[config.mk]
export PLATFORM = asap7
export DESIGN_NAME = collatz_stats_flat
export DESIGN_NICKNAME = d
export VERILOG_FILES = /design/src/rtl/collatz_stats_if.sv /design/src/rtl/collatz_stats.sv /design/src/flat_wrapper.sv
export SDC_FILE = /design/constraint.sdc
export NUM_CORES = 1
export LEC_CHECK = 0
export ABC_AREA = 1
export BUFFER_PORTS_ARGS = -buffer_cell BUFx2_ASAP7_75t_R
export CORE_MARGIN = 1
export CORE_UTILIZATION = 45
export CORNER = TC
export CTS_CLUSTER_DIAMETER = 5
export DETAILED_ROUTE_END_ITERATION = 8
export GPL_TIMING_DRIVEN = 0
export PLACE_DENSITY = 0.64
export SYNTH_ARGS = -nofsm -noshare
export SYNTH_HDL_FRONTEND = slang
export SYNTH_SLANG_ARGS = --single-unit
[constraint.sdc]
# times in ps, capacitances in fF
create_clock -name clk -period 450 [get_ports clk]
set_input_delay 45 -clock clk [delete_from_list [all_inputs] [get_ports clk]]
set_output_delay 45 -clock clk [all_outputs]
set_load 2 [all_outputs]
[src/rtl/collatz_stats_if.sv]
// Result-record interface for collatz_stats.
// master: the monitor (drives the record and res_vld, samples res_rdy).
// slave:  the reporting/IO stage (samples the record, drives res_rdy).
// Signals: res_vld/res_rdy handshake, res_seed, res_steps, res_max, res_sat, res_err,
//          and res_odd when COLLATZ_ODD_CNT_EN is defined.
interface collatz_stats_if #(
    parameter int unsigned XW = 16,
    parameter int unsigned SW = 10
);
    logic          res_vld;
    logic          res_rdy;
    logic [7:0]    res_seed;
    logic [SW-1:0] res_steps;
    logic [XW-1:0] res_max;
    logic          res_sat;
    logic          res_err;
`ifdef COLLATZ_ODD_CNT_EN
    logic [SW-1:0] res_odd;
`endif

    modport master (
        output res_vld,
        input  res_rdy,
        output res_seed,
        output res_steps,
        output res_max,
        output res_sat,
`ifdef COLLATZ_ODD_CNT_EN
        output res_odd,
`endif
        output res_err
    );

    modport slave (
        input  res_vld,
        output res_rdy,
        input  res_seed,
        input  res_steps,
        input  res_max,
        input  res_sat,
`ifdef COLLATZ_ODD_CNT_EN
        input  res_odd,
`endif
        input  res_err
    );
endinterface

[src/rtl/collatz_stats.sv]
// collatz_stats: downstream monitor for the Collatz core.
// Per run it latches the seed, counts x changes while bs=1 (saturating), tracks the peak x,
// flags a timeout when bs does not rise within TO cycles of the start, and offers one result
// record over a valid/ready handshake.
// Ports:
//   clk, rst   clock (rising edge), asynchronous active-high reset
//   co, st     seed and start strobe driven to the core
//   x, bs      current value and busy from the core
//   idle       high while waiting for a start
//   res        result record (collatz_stats_if.master)
// Optional feature: define COLLATZ_ODD_CNT_EN to add res_odd, a saturating count of
// counted changes whose previous value was odd (3n+1 steps).
module collatz_stats #(
    parameter int unsigned XW = 16,
    parameter int unsigned SW = 10,
    parameter int unsigned TO = 16
) (
    input  logic          clk,
    input  logic          rst,
    input  logic [7:0]    co,
    input  logic          st,
    input  logic [XW-1:0] x,
    input  logic          bs,
    output logic          idle,
    collatz_stats_if.master res
);

    localparam int unsigned TW = (TO > 1) ? $clog2(TO) : 1;
    localparam logic [TW-1:0] TmrLast = TW'(TO - 1);
    localparam logic [SW-1:0] CntMax = '1;

    typedef enum logic [1:0] {StIdle, StArm, StRun, StHold} state_e;

    state_e        state_q, state_d;
    logic [7:0]    seed_q, seed_d;
    logic [SW-1:0] steps_q, steps_d;
    logic [XW-1:0] max_q, max_d;
    logic [XW-1:0] x_prev_q, x_prev_d;
    logic [TW-1:0] tmr_q, tmr_d;
    logic          sat_q, sat_d;
    logic          err_q, err_d;
`ifdef COLLATZ_ODD_CNT_EN
    logic [SW-1:0] odd_q, odd_d;
`endif

    // State register
    always_ff @(posedge clk or posedge rst) begin
        if (rst) begin
            state_q <= StIdle;
        end else begin
            state_q <= state_d;
        end
    end

    // Next-state logic
    always_comb begin
        state_d = state_q;
        unique case (state_q)
            StIdle: if (st) state_d = StArm;
            StArm: begin
                if (bs) begin
                    state_d = StRun;
                end else if (tmr_q == TmrLast) begin
                    state_d = StHold;
                end
            end
            StRun:  if (!bs) state_d = StHold;
            StHold: if (res.res_rdy) state_d = StIdle;
            default: state_d = StIdle;
        endcase
    end

    // Outputs decode the state register only, so no input reaches an output combinationally.
    always_comb begin
        idle        = (state_q == StIdle);
        res.res_vld = (state_q == StHold);
    end

    // Record datapath
    always_comb begin
        seed_d   = seed_q;
        steps_d  = steps_q;
        max_d    = max_q;
        x_prev_d = x_prev_q;
        tmr_d    = tmr_q;
        sat_d    = sat_q;
        err_d    = err_q;
`ifdef COLLATZ_ODD_CNT_EN
        odd_d    = odd_q;
`endif
        case (state_q)
            StIdle: begin
                if (st) begin
                    seed_d  = co;
                    steps_d = '0;
                    max_d   = '0;
                    sat_d   = 1'b0;
                    err_d   = 1'b0;
                    tmr_d   = '0;
`ifdef COLLATZ_ODD_CNT_EN
                    odd_d   = '0;
`endif
                end
            end
            StArm: begin
                if (bs) begin
                    x_prev_d = x;
                    max_d    = x;
                end else if (tmr_q == TmrLast) begin
                    err_d   = 1'b1;
                    steps_d = '0;
                    max_d   = '0;
`ifdef COLLATZ_ODD_CNT_EN
                    odd_d   = '0;
`endif
                end else begin
                    tmr_d = tmr_q + 1'b1;
                end
            end
            StRun: begin
                // A change coinciding with bs falling is deliberately not counted.
                if (bs && (x != x_prev_q)) begin
                    x_prev_d = x;
                    if (x > max_q) max_d = x;
                    if (steps_q != CntMax) begin
                        steps_d = steps_q + 1'b1;
                        if (steps_q == CntMax - 1'b1) sat_d = 1'b1;
                    end
`ifdef COLLATZ_ODD_CNT_EN
                    if (x_prev_q[0] && (odd_q != CntMax)) odd_d = odd_q + 1'b1;
`endif
                end
            end
            default: ;
        endcase
    end

    always_ff @(posedge clk or posedge rst) begin
        if (rst) begin
            seed_q   <= '0;
            steps_q  <= '0;
            max_q    <= '0;
            x_prev_q <= '0;
            tmr_q    <= '0;
            sat_q    <= 1'b0;
            err_q    <= 1'b0;
`ifdef COLLATZ_ODD_CNT_EN
            odd_q    <= '0;
`endif
        end else begin
            seed_q   <= seed_d;
            steps_q  <= steps_d;
            max_q    <= max_d;
            x_prev_q <= x_prev_d;
            tmr_q    <= tmr_d;
            sat_q    <= sat_d;
            err_q    <= err_d;
`ifdef COLLATZ_ODD_CNT_EN
            odd_q    <= odd_d;
`endif
        end
    end

    assign res.res_seed  = seed_q;
    assign res.res_steps = steps_q;
    assign res.res_max   = max_q;
    assign res.res_sat   = sat_q;
    assign res.res_err   = err_q;
`ifdef COLLATZ_ODD_CNT_EN
    assign res.res_odd   = odd_q;
`endif

endmodule

[src/flat_wrapper.sv]
// flat-port wrapper written by rule: the top's interface ports become plain ports
module collatz_stats_flat 
#(
    parameter int unsigned XW = 16,
    parameter int unsigned SW = 10,
    parameter int unsigned TO = 16
)
  (clk, rst, co, st, x, bs, idle, res_res_vld, res_res_rdy, res_res_seed, res_res_steps, res_res_max, res_res_sat, res_res_err);
  collatz_stats_if #(.XW(XW), .SW(SW)) res_i ();
  input  logic clk;
  input  logic rst;
  input  logic [7:0] co;
  input  logic st;
  input  logic [XW-1:0] x;
  input  logic bs;
  output logic idle;
  output wire logic [$bits(res_i.res_vld)-1:0] res_res_vld;
  input wire logic [$bits(res_i.res_rdy)-1:0] res_res_rdy;
  output wire logic [$bits(res_i.res_seed)-1:0] res_res_seed;
  output wire logic [$bits(res_i.res_steps)-1:0] res_res_steps;
  output wire logic [$bits(res_i.res_max)-1:0] res_res_max;
  output wire logic [$bits(res_i.res_sat)-1:0] res_res_sat;
  output wire logic [$bits(res_i.res_err)-1:0] res_res_err;
  assign res_res_vld = res_i.res_vld;
  assign res_i.res_rdy = res_res_rdy;
  assign res_res_seed = res_i.res_seed;
  assign res_res_steps = res_i.res_steps;
  assign res_res_max = res_i.res_max;
  assign res_res_sat = res_i.res_sat;
  assign res_res_err = res_i.res_err;
  collatz_stats #(.XW(XW), .SW(SW), .TO(TO)) u_core (.clk(clk), .rst(rst), .co(co), .st(st), .x(x), .bs(bs), .idle(idle), .res(res_i));
endmodule
After elaboration in Yosys (flattened, before gate mapping):

Cells that the tools add are included.
W data, S select, Z words.

* add/sub/neg operators: 2
* $lt $le $gt $ge: 1
* equality and inequality tests: 19
* muxes and demuxes: 33
* reduce and logical (&&, ||, !) cells: 14

Operators with widths (count)
* $mux W16: 7
* $mux W10: 5
* $pmux W16 S3: 1
* $pmux W16 S2: 1
* $pmux W10 S3: 1
* $gt A16 B16 Y1: 1
* $ne A16 B16 Y1: 1
* $mux W4: 3
* $ne A2 B1 Y1 const B: 6
* $reduce_and A4 Y1: 3
* $add A10 B1 Y10 const B: 1
* $eq A10 B10 Y1 const B: 1
* $mux W2: 5
* $ne A10 B10 Y1 const B: 1
* $ne A2 B2 Y1 const B: 5
* $reduce_and A5 Y1: 2
* $pmux W2 S4: 1
* $pmux W4 S2: 1
* $mux W1: 6
* $reduce_and A6 Y1: 1
* $reduce_bool A2 Y1: 3
* $add A4 B1 Y4 const B: 1
* $eq A2 B2 Y1 const B: 2
* $eq A4 B4 Y1 const B: 1
* 8 further kinds: 9

* register bits: 58
* input bits: 29
* output and inout bits: 38
* logic and storage cells: 77

Longest topological paths before layout:

Gate-level depths: netlist of run 1.

* depth after elaboration: 5
* mapped depth: 12
* depth with buffers taken out: 11

Least setup slack after synthesis of run 1:

No wires, ideal clock.

* path kind: register to register
* start: register u_core.max_q[13], in the netlist u_core.res.res_max[13]
* end: register u_core.max_q[15], in the netlist u_core.res.res_max[15]
* library setup time: 24.3 ps
* arrival time: 300.1 ps
* data required time: 425.7 ps
* slack: 125.6 ps
* cell stages (with the launch flop): 12
* path buffers: 1
* clock period less this slack: 324.4 ps
* cell sequence: DFFASRHQNx1 INVx4 OAI22x1 NOR3x2 NAND2x2 INVx2 NAND2x2 OAI21x1 NAND2x2 BUFx12f AOI21x1 NOR2x2

* cells in the longest elaborated chain, start to end: 3

RTL lines
* start, declared: line collatz_stats.sv:37 `logic [XW-1:0] max_q, max_d;`
* start signal, assigned: line collatz_stats.sv:153 `max_q <= max_d;`
* $gt A16 B16 Y1: line collatz_stats.sv:124 `if (x > max_q) max_d = x;`
* $ne A2 B1 Y1 (no line)
* $reduce_and A5 Y1 (no line)

No other way between the ends.
A chain may end at the register's enable or synchronous reset.

Final worst setup path of run 1:

* start: register u_core.max_q[15], in the netlist u_core.res.res_max[15]
* end: register u_core.max_q[7], in the netlist u_core.res.res_max[7]

Same word-level chain as after synthesis.

==> metrics.md, run 1 <==
| Metric | Value |
|---|---|
| Clock Pin Slew Worst Setup and Hold Paths | ~20 ps |
| Drt total wl | around 1.2 mm |
| CTS resizes | 0 |
| Syn avg cell area | 0.136 um2 |
| Seq/Total Area, Yosys | about 36% |
| M2 wire length | around 460 um |
| Final worst path period share | 78.3% |
| Async SR Flop Fraction | between 90% and 100% |
| First-pass GRT wire length | a little under 2 mm |
| Routed vias/inst | a little over 6 |
| Comb pwr share | 62.5% |
| Critical path arrival | 396 ps |
| Flop-to-flop setup slack | a little under 100 ps |
| Drc violations | 0 |
| Switching Fraction | between 40% and 50% |
| Mapped Cells | 445 |
| Routed wl M4 | between 80 and 90 um |
| Slew @ Worst Pin | 89.9 ps |
| CP required | slightly below 500 ps |
| Commonest cells after routing, fill and taps aside | 88 x BUFx2, 75 x NOR2x1, 58 x DFFASRHQNx1, 58 x TIEHIx1, 52 x INVx1 |
| Max IR drop VDD | just under 4 mV |
| Root Driver | BUFx4 |
| Crit path max fanout | 10 |
| IO Pins | 67 |
| P_int | a little over 0.6 mW |
| TNS Setup | 0 ps |
| HPWL Detailed | just over 900 um |
| CP Launch Type | register |
| Worst Clk Skew | roughly 4 ps |
| Share of cells above drive strength 1 | a little over a third |
| Crit path time final | 352 ps |
| Hold path start | x[4] |
| Finished Cell Area | around 74 um2 |
| DRT iter0 DRCs | 97 |
| Hold buffers post-CTS | 7 |
| Fmax | about 2800 MHz |
| Reg power frac | about a quarter |
| Die Y-Extent | 13.6 um |
| Number of max-cap violations | 0 |
| R2r startpoint | u_core.res.res_max[15]$_DFFE_PP0P_ |
| Slew margin rel. | 71.9% |
| ANT cells | 0 |
| I/O Buffers | 66 |
| Post-CTS Setup Bufs | 0 |
| Routed Antenna Nets | 0 |
| Avg WL per Cell | around 1.7 um |
| Pwr Density | 15600 nW/um2 |
| Initial Utilization | between 40% and 50% |
| Clock Sinks | 58 |
| Dpl cell area | roughly 71 um2 |
| Nets@finish | 620 |
| Vias in the first global route | 4043 |
| DR vias | roughly 4200 |
| RR Endpoint | u_core.res.res_max[7]$_DFFE_PP0P_ |
| Clk pwr share | 11.8% |
| DR pass1 iterations | 3 |
| HP Class | in -> reg |
| Total track usage | approximately 8.4% |
| Die area | roughly 190 um2 |
| Sw power | 0.528 mW |
| Most common cell after layout, fill and taps aside | BUFx2 |
| Setup CP Type | reg -> reg |
| Yosys warns | 1 |
| Seq cells post-synth | between 50 and 60 |
| Grt total ovfl | 0 |
| Filler cell count | between 700 and 800 |
| Hold Vio Cnt, Final | 0 |
| Critical Path End Type | register |
| Core area | around 130 um2 |
| Hold Path End | u_core.x_prev_q[4]$_DFFE_PP0P_ |
| M3 routed WL | between 500 and 600 um |
| Row count | 42 |
| Distinct cells, synth | 34 |
| CTS tree | done |
| DIE WIDTH | about 14 um |
| Clock latency on the worst-skew pair | ~62 ps |
| Final Max Tran Viols | 0 |
| RePlAce Congestion | around 0.53 |
| Lkg Pwr | 48.7 nW |
| Mapped Area | roughly 61 um2 |
| Outcome | finished clean |
| CTS Buffer Depth | 2 |
| Layout area overhead | 21.7% |
| Unrepaired setup endpoints after global routing | false |
| R2r worst-path depth | 11 |
| Prevailing post-synth register cell | DFFASRHQNx1 |
| Largest net degree at the start of global routing | 30 |
| Final setup violation count | 0 |
| Hold Path Depth | 2 |
| H-tree depth | 3 |
| CTS Buf Count | 9 |
[area by class of cell]
class | instances | area [um2] | share of cell area [%]
Sequential cell | 58 | 22.0 | 29.8
Buffer | 17 | 1.59 | 2.16
Timing Repair Buffer | 78 | 6.18 | 8.38
Tap cell | 84 | 2.45 | 3.32
Inverter | 68 | 3.27 | 4.43
Clock buffer | 16 | 2.00 | 2.71
Multi-Input combinational cell | 301 | 33.7 | 45.7
Tie cell | 58 | 2.54 | 3.44
[per-stage QoR]
stage / power [mW] / cells / utilization [%] / setup WS [ps] / hold WS [ps]
after floorplan: 0.908 / 502 / - / 126 / 52.9
after global placement: 1.01 / 652 / 53.7 / 104 / 58.2
after detailed placement: 1.02 / 654 / 54.2 / 99.0 / 52.3
after CTS: 1.16 / 677 / 56.1 / 101 / 0.303
after global routing: 1.20 / 680 / 56.3 / 86.5 / 5.32
final: 1.15 / 680 / 56.3 / 97.5 / 9.97
[synth_stat cells (5+ instances only)]
cell type     n  area share (%)
AND2x2       12             1.7
AND3x1        8             1.2
AO21x1       36             5.2
AOI211x1     17             4.9
AOI21x1      32             6.2
BUFx2        10             1.2
DFFASRHQNx1  58              36
INVx1        53             3.8
INVx2        12             1.2
NAND2x1      29             4.2
NAND2x2       7             1.7
NOR2x1       75              11
NOR2x2       14             3.4
OA211x2       9             1.7
OA21x2        9             1.5
OAI21x1       5            0.96
XOR2x2       27             7.1
[worst max path at each step]
stage	end	startpoint	depth (start not counted)
3_3_place_gp	u_core.res.res_max[6]$_DFFE_PP0P_	u_core.res.res_max[15]$_DFFE_PP0P_	11
4_1_cts	u_core.res.res_max[7]$_DFFE_PP0P_	u_core.res.res_max[15]$_DFFE_PP0P_	11
5_1_grt	u_core.res.res_max[7]$_DFFE_PP0P_	u_core.res.res_max[15]$_DFFE_PP0P_	11
3_5_place_dp	u_core.res.res_max[7]$_DFFE_PP0P_	u_core.res.res_max[15]$_DFFE_PP0P_	11
2_1_floorplan	u_core.res.res_max[15]$_DFFE_PP0P_	u_core.res.res_max[13]$_DFFE_PP0P_	11
6_report	u_core.res.res_max[7]$_DFFE_PP0P_	u_core.res.res_max[15]$_DFFE_PP0P_	11
[worst max-delay path: stages (launching register included)]
cell and delay, ps:
DFFASRHQNx1 72, XOR2x2 38, NAND2x2 19, NOR3x2 18, NAND2x2 18, INVx2 11, NAND2x2 12, OAI21x1 34
NAND2x2 46, BUFx12f 30, AOI21x1 16, NOR2x2 13
[cells by family (layout without fill, tap and decap cells)]
group / count (synthesis) / after routing / synth area share (%)
XOR/XNOR: 31 / 31 / 8.23
AO/OA/AOI/OAI: 113 / 113 / 21.7
flip-flops: 58 / 58 / 36.3
adder cells (fa/ha/maj): 4 / 4 / 0.866
buffers and inverters: 85 / 179 / 7.99
AND/OR/NAND/NOR: 153 / 153 / 24.9
other: 1 / 58 / 0.0722
[power by group through the flow]
| stage | clock [mW] | sequential, mW | combinational [mW] |
|---|---|---|---|
| finish | 0.136 | 0.296 | 0.719 |
| global route | 0.144 | 0.300 | 0.758 |
| global placement | 0 | 0.299 | 0.713 |
| CTS | 0.138 | 0.296 | 0.725 |
| floorplan | 0 | 0.295 | 0.613 |
| detailed placement | 0 | 0.300 | 0.722 |
[layer usage]
metal,up-vias,track usage [%],share of wire [%]
M6,0,0,0
M7,-,0,0
M3,182,17.0,50
M1,1650,-,-
M4,49,2.61,7.3
M2,2296,18.2,39
M5,0,3.15,3.6
[state kept, by name (all words and copies together) (netlist names)]
signal                count
u_core.x_prev_q          16
u_core.state_q            2
u_core.res.res_seed       8
u_core.res.res_steps     10
u_core.res.res_max       16
u_core.tmr_q              4
u_core.res.res_sat        1
u_core.res.res_err        1
Note: power is estimated with default switching activity, not from simulation.
==> run 2: changes to the inputs <==
Clock period 450 ps to 330 ps, I/O delays scaled along.
==> run 2 against run 1 <==
Net effect:
- sequential share of layout area decreased by 1.0 points
- sequential power increased by 35%
- worst hold slack got worse by 6.1 ps
- wire length increased by 1.2%
- critical path type unchanged
- global-route usage increased by 0.089 points
- largest cell class unchanged
==> metrics.md, run 2 (synthesized netlist as in run 1, its figures left out) <==
| Metric | Value |
|---|---|
| Slew @ Worst Pin | 63.2 ps (-26.7 ps) |
| Drc violations | 0 (unchanged) |
| Routed Antenna Nets | 0 (unchanged) |
| Final setup violation count | 0 (unchanged) |
| Reg power frac | 24.5% (-1.2 points) |
| Crit path max fanout | 10 (unchanged) |
| Clock Pin Slew Worst Setup and Hold Paths | 20 ps (about the same) |
| Row count | 42 (unchanged) |
| Slew margin rel. | 80.2% (+8.3 points) |
| Core area | 131 um2 (unchanged) |
| CP Cell Sequence | XOR2x2 > NAND2x1 > NOR2x1 > NAND2x1 > OAI21x1 > AOI21x1 > NAND2x2 > BUFx3 > AOI211x1 > NOR2x2 |
| Share of cells above drive strength 1 | 39.1% (+3.2 points) |
| DR vias | 4306 (+3.1%) |
| Vias in the first global route | 4131 (+2.2%) |
| Nets@finish | 650 (+4.8%) |
| DIE WIDTH | 13.6 um (unchanged) |
| Non-Filler Instances | 710 (+4.4%) |
| HP Class | in -> reg |
| M3 GRT Util | 17.3% (+0.27 points) |
| Initial Utilization | 46.2% (unchanged) |
| Switching Fraction | 44.9% (-0.93 points) |
| Commonest cells after routing, fill and taps aside | 99 x BUFx2, 75 x NOR2x1, 58 x DFFASRHQNx1, 58 x TIEHIx1, 52 x INVx1 |
| ANT cells | 0 (unchanged) |
| Avg WL per Cell | 1.69 um (-3.1%) |
| Largest net degree at the start of global routing | 30 (unchanged) |
| CP Launch Type | register |
| CTS Buffer Depth | 2 (unchanged) |
| I/O Buffers | 66 (unchanged) |
| Final worst path period share | 96.3% (+18 points) |
| DRT iter0 DRCs | 111 (+14%) |
| IO Pins | 67 (unchanged) |
| Worst path buffer plus inverter count | 1 (-1) |
| CP max stage delay | 68 ps (-5 ps) |
| Die area | 185 um2 (unchanged) |
| Placed Instances | 654 (unchanged) |
| Critical path arrival | 361 ps (-35 ps) |
| HPWL Detailed | 913 um (unchanged) |
| Clock Sinks | 58 (unchanged) |
| Total track usage | 8.46% (+0.089 points) |
| Clk pwr share | 11.4% (-0.4 points) |
| DR pass1 iterations | 3 (unchanged) |
| Drt total wl | 1.20 mm (+1.2%) |
| Most common cell after layout, fill and taps aside | BUFx2 |
| Routed vias/inst | 6.06 (-1.3%) |
| Crit path max-delay family | simple AND/OR/NAND/NOR gates |
| Grt total ovfl | 0 (unchanged) |
| Lkg Pwr | 51.7 nW (+6.2%) |
| Flop-to-flop setup slack | 12 ps (-85 ps) |
| Critical Path End Type | register |
| CP most frequent cell | NAND2x1 |
| RePlAce Congestion | 0.530 (unchanged) |
| Setup CP Type | reg -> reg |
| Outcome | finished clean |
| Number of max-cap violations | 0 (unchanged) |
| Crit path time final | 318 ps (-34.8 ps) |
| Fmax | 3150 MHz (+11%) |
| Dpl cell area | 71.0 um2 (unchanged) |
| Worst Clk Skew | 4.04 ps (+0.0850 ps) |
| Comb pwr share | 64.1% (+1.6 points) |
| GR Util M2 | 18.2% (+0.061 points) |
| Unrepaired setup endpoints after global routing | false |
| Max IR drop VDD | 5.62 mV (+43%) |
| P_int | 0.900 mW (+45%) |
| Hold Vio Cnt, Final | 0 (unchanged) |
| First-pass GRT wire length | 1.95 mm (+1.3%) |
| CTS Buf Count | 9 (unchanged) |
| Layout area overhead | 25.9% |
| CTS tree | done |
| Sw power | 0.734 mW (+39%) |
| Final Max Tran Viols | 0 (unchanged) |
| Finished Cell Area | 76.3 um2 (+3.5%) |
| Clock latency on the worst-skew pair | 62 ps (about the same) |
| Root Driver | BUFx4 |
| GR peak layer | M2 |
| H-tree depth | 3 (unchanged) |
| Die Y-Extent | 13.6 um (unchanged) |
| CP required | 374 ps (-120 ps) |
| M4 global-route usage | 2.64% (+0.022 points) |
| Pwr Density | 21400 nW/um2 (+37%) |
| CP max-delay cell | DFFASRHQNx1 |
-- run 2: changes by cell type in the layout (fill, tap and decap cells not counted), sizes merged --
cell and delta:
BUF +30
-- run 2: through the flow --
step	power, mW	worst slack, ps	utilization (%)	hold slack (ps)	TNS (ps)
after floorplan	1.24	5.62	-	40.9	0
after global placement	1.38	-15.7	53.7	57.6	-148
after detailed placement	1.39	-21.0	54.2	40.3	-186
after CTS	1.60	0.455	57.1	0.0262	0
after global routing	1.71	0.468	58.2	0.0350	0
final	1.63	12.3	58.2	3.85	0
-- run 2: what timing repair did --
| action | 4_1_cts | 5_1_grt |
|---|---|---|
| hold endpoints to repair | 19 | 6 |
| setup buffers | 5 | 11 |
| hold buffers | 18 | 6 |
| pin swaps | 2 | 2 |
| setup endpoints to repair | 10 | 36 |
| resized for setup | 2 | 5 |
-- run 2: worst paths after layout --
kind,startpoint,end,depth (start not counted)
max in group asynchronous,rst,u_core.x_prev_q[15]$_DFFE_PP0P_,5
worst max register to register,u_core.x_prev_q[9]$_DFFE_PP0P_,u_core.res.res_max[7]$_DFFE_PP0P_,10
worst max-delay path,u_core.x_prev_q[9]$_DFFE_PP0P_,u_core.res.res_max[7]$_DFFE_PP0P_,10
worst min register to register,u_core.res.res_err$_DFFE_PP0P_,u_core.res.res_err$_DFFE_PP0P_,1
worst min-delay path,x[2],u_core.x_prev_q[2]$_DFFE_PP0P_,2
min in group asynchronous,rst,u_core.res.res_max[7]$_DFFE_PP0P_,4
-- run 2: cell type report --
cell class / count / area [um2]
Tap cell: 84 / 2.45
Inverter: 68 / 3.30
Sequential cell: 58 / 22.0
Fill cell: 750 / 54.7
Tie cell: 58 / 2.54
Buffer: 17 / 1.66
Multi-Input combinational cell: 301 / 33.8
Timing Repair Buffer: 108 / 8.60
Clock buffer: 16 / 2.00
-- run 2: routing by layer --
metal	vias to the layer above	wire, um
M1	1710	-
M2	2360	465
M3	187	604
M4	49	87
M5	0	42
M6	0	0
M7	-	0
-- run 2: power groups by stage --
stage / Combinational [mW] / Sequential [mW] / Clock, mW
2_1_floorplan: 0.836 / 0.402 / 0
3_3_place_gp: 0.972 / 0.408 / 0
3_5_place_dp: 0.985 / 0.409 / 0
4_1_cts: 1.01 / 0.402 / 0.188
5_1_grt: 1.10 / 0.407 / 0.197
6_report: 1.05 / 0.401 / 0.186
==> run 3: changes to the inputs <==
Settings changed: CORE_UTILIZATION 45 to 40, PLACE_DENSITY 0.64 to 0.58.
==> run 3 against run 2 <==
Net effect:
- combinational power is essentially flat
- global-route usage shrank 0.83 points
- sequential share of layout area grew 0.077 points
- clock skew shrank 0.76 ps
- sequential cell count is the same
- setup slack gained 0.23 ps
- total power shrank 0.79%
- critical path type unchanged
- largest cell class unchanged
==> metrics.md, run 3 (synthesized netlist as in run 1, its figures left out) <==
| Metric | Value |
|---|---|
| Outcome | finished clean |
| Die area | 205 um2 (+11%) |
| DRT iter0 DRCs | 81 (-27%) |
| HP Class | in -> reg |
| H-tree depth | 3 (unchanged) |
| M2 wire length | 500 um (+7.5%) |
| CP Cell Sequence | INVx1 > AND3x1 > NAND2x1 > AND2x2 > NOR2x1 > NAND2x2 > INVx4 > BUFx6f > AOI21x1 > NOR2x2 |
| Final setup violation count | 0 (unchanged) |
| R2r startpoint | u_core.tmr_q[1]$_DFFE_PP0P_ |
| Lkg Pwr | 51.2 nW (-0.94%) |
| Most common cell after layout, fill and taps aside | BUFx2 |
| RePlAce Congestion | 0.530 (about the same) |
| Critical path arrival | 362 ps (about the same) |
| DR pass1 iterations | 3 (unchanged) |
| Fmax | 3150 MHz (about the same) |
| Critical Path End | u_core.res.res_max[5]$_DFFE_PP0P_ |
| Clock Pin Slew Worst Setup and Hold Paths | 20 ps (about the same) |
| Final hold slack | 2.37 ps (-1.48 ps) |
| Register Area | 22.0 um2 (unchanged) |
| Layout area overhead | 25.6% |
| Core area | 149 um2 (+14%) |
| Pwr Density | 21300 nW/um2 (-0.53%) |
| Final worst path period share | 96.2% (about the same) |
| Crit path time final | 317 ps (-0.232 ps) |
| R2r worst-path depth | 10 (unchanged) |
| Setup CP Type | reg -> reg |
| Die Y-Extent | 14.3 um (+5.2%) |
| Crit path max fanout | 10 (unchanged) |
| Slew margin rel. | 68.2% (-12 points) |
| Crit path max-delay family | simple AND/OR/NAND/NOR gates |
| DIE WIDTH | 14.3 um (+5.2%) |
| CP max stage delay | 72 ps (+4 ps) |
| CTS Buf Count | 9 (unchanged) |
| CTS tree | done |
| CP required | 374 ps (about the same) |
| Slew @ Worst Pin | 102 ps (+38.5 ps) |
| Multi-input gate area | 33.8 um2 (unchanged) |
| Largest net degree at the start of global routing | 22 (-27%) |
| Vias in the first global route | 4123 (-0.19%) |
| Worst path buffer plus inverter count | 3 (+2) |
| Worst Clk Skew | 3.27 ps (-0.763 ps) |
| Routed vias/inst | 6.09 (+0.46%) |
| Clock latency on the worst-skew pair | 62 ps (about the same) |
| Initial Utilization | 40.7% (-5.6 points) |
| Avg WL per Cell | 1.73 um (+2.6%) |
| CP max-delay cell | DFFASRHQNx1 |
| IO Pins | 67 (unchanged) |
| CP Launch Type | register |
| Place WS | -19.0 ps (+2.04 ps) |
| DR vias | 4350 (+1.0%) |
| Routed wl M4 | 73 um (-16%) |
| RR Endpoint | u_core.res.res_max[5]$_DFFE_PP0P_ |
| Final Max Tran Viols | 0 (unchanged) |
| I/O Buffers | 66 (unchanged) |
| Routed Antenna Nets | 0 (unchanged) |
| Share of cells above drive strength 1 | 38.9% (-0.20 points) |
| Drc violations | 0 (unchanged) |
| Critical Path End Type | register |
| Total track usage | 7.63% (-0.83 points) |
| ANT cells | 0 (unchanged) |
| HPWL Detailed | 944 um (+3.4%) |
| Hold Vio Cnt, Final | 0 (unchanged) |
| Setup ws final | 12.5 ps (+0.232 ps) |
| CTS Buffer Depth | 2 (unchanged) |
| Grt total ovfl | 0 (unchanged) |
| Nets@finish | 650 (unchanged) |
| Crit. path cell count | 10 (unchanged) |
| Row count | 45 (+7.1%) |
| Number of max-cap violations | 0 (unchanged) |
| Hold Path Depth | 2 (unchanged) |
| Commonest cells after routing, fill and taps aside | 95 x BUFx2, 75 x NOR2x1, 58 x DFFASRHQNx1, 58 x TIEHIx1, 52 x INVx1 |
| TNS Setup | 0 ps (unchanged) |
| Filler cell count | 830 (+11%) |
| Root Driver | BUFx4 |
| Flop-to-flop setup slack | 13 ps (about the same) |
| First-pass GRT wire length | 2.01 mm (+3.5%) |
| M3 routed WL | 620 um (+2.6%) |
| Max IR drop VDD | 3.87 mV (-31%) |
| Tot Pwr | 1.62 mW (-0.79%) |
| Drt total wl | 1.24 mm (+3.2%) |
| Clock Sinks | 58 (unchanged) |
| Crit. Startpoint | u_core.tmr_q[1]$_DFFE_PP0P_ |
run 3: cell count changes in the layout (fill, tap and decap cells not counted):
cell and change:
BUFx2 -4, BUFx10 -2, BUFx12f +2, BUFx16f -2
BUFx4f +2, INVx3 +2, BUFx3 -1, BUFx6f +1
run 3: final cells by class:
class,count,area share (%)
Clock inverter,2,0.192
Clock buffer,12,1.90
Tie cell,58,3.33
Timing Repair Buffer,108,11.3
Multi-Input combinational cell,301,44.4
Tap cell,90,3.45
Sequential cell,58,28.9
Inverter,68,4.33
Buffer,17,2.26
run 3: how the worst min path moves through the flow:
stage | slack [ps] | endpoint | from
global route | 0.2 | u_core.x_prev_q[7]$_DFFE_PP0P_ | x[7]
detailed placement | 58 | u_core.res.res_seed[6]$_DFFE_PP0P_ | co[6]
global placement | 58 | u_core.res.res_seed[5]$_DFFE_PP0P_ | co[5]
floorplan | 41 | u_core.x_prev_q[0]$_DFFE_PP0P_ | x[0]
finish | 2 | u_core.x_prev_q[7]$_DFFE_PP0P_ | x[7]
CTS | 0.1 | u_core.x_prev_q[2]$_DFFE_PP0P_ | x[2]
run 3: timing repair:
action,4_1_cts,5_1_grt
gates resized for setup,3,6
hold buffers,18,4
hold endpoints to repair,37,4
setup buffers,4,14
pin swaps,2,2
setup endpoints to repair,12,34
run 3: metal layers:
metal  global-route usage, %  vias up  part of all wire, %
M7                         0        -                    0
M6                         0        0                    0
M5                      2.75        0                  3.4
M4                      2.18       50                  5.9
M3                      15.2      173                   50
M2                      17.1     2418                   40
M1                         -     1709                    -
run 3: report_power, final:
part	total [mW]	internal, mW	switching (mW)
sequential	0.401	0.325	0.0762
clock	0.159	0.0814	0.0771
combinational	1.06	0.475	0.587
run 3: through the flow:
| step | instance area [um2] | cells | utilization [%] |
|---|---|---|---|
| 6_report | 76.1 | 714 | 51.1 |
| 5_1_grt | 76.1 | 714 | 51.1 |
| 4_1_cts | 74.5 | 696 | 50.0 |
| 3_5_place_dp | 71.1 | 660 | 47.7 |
| 3_3_place_gp | 70.5 | 658 | 47.4 |
| 2_1_floorplan | 63.1 | 502 | - |
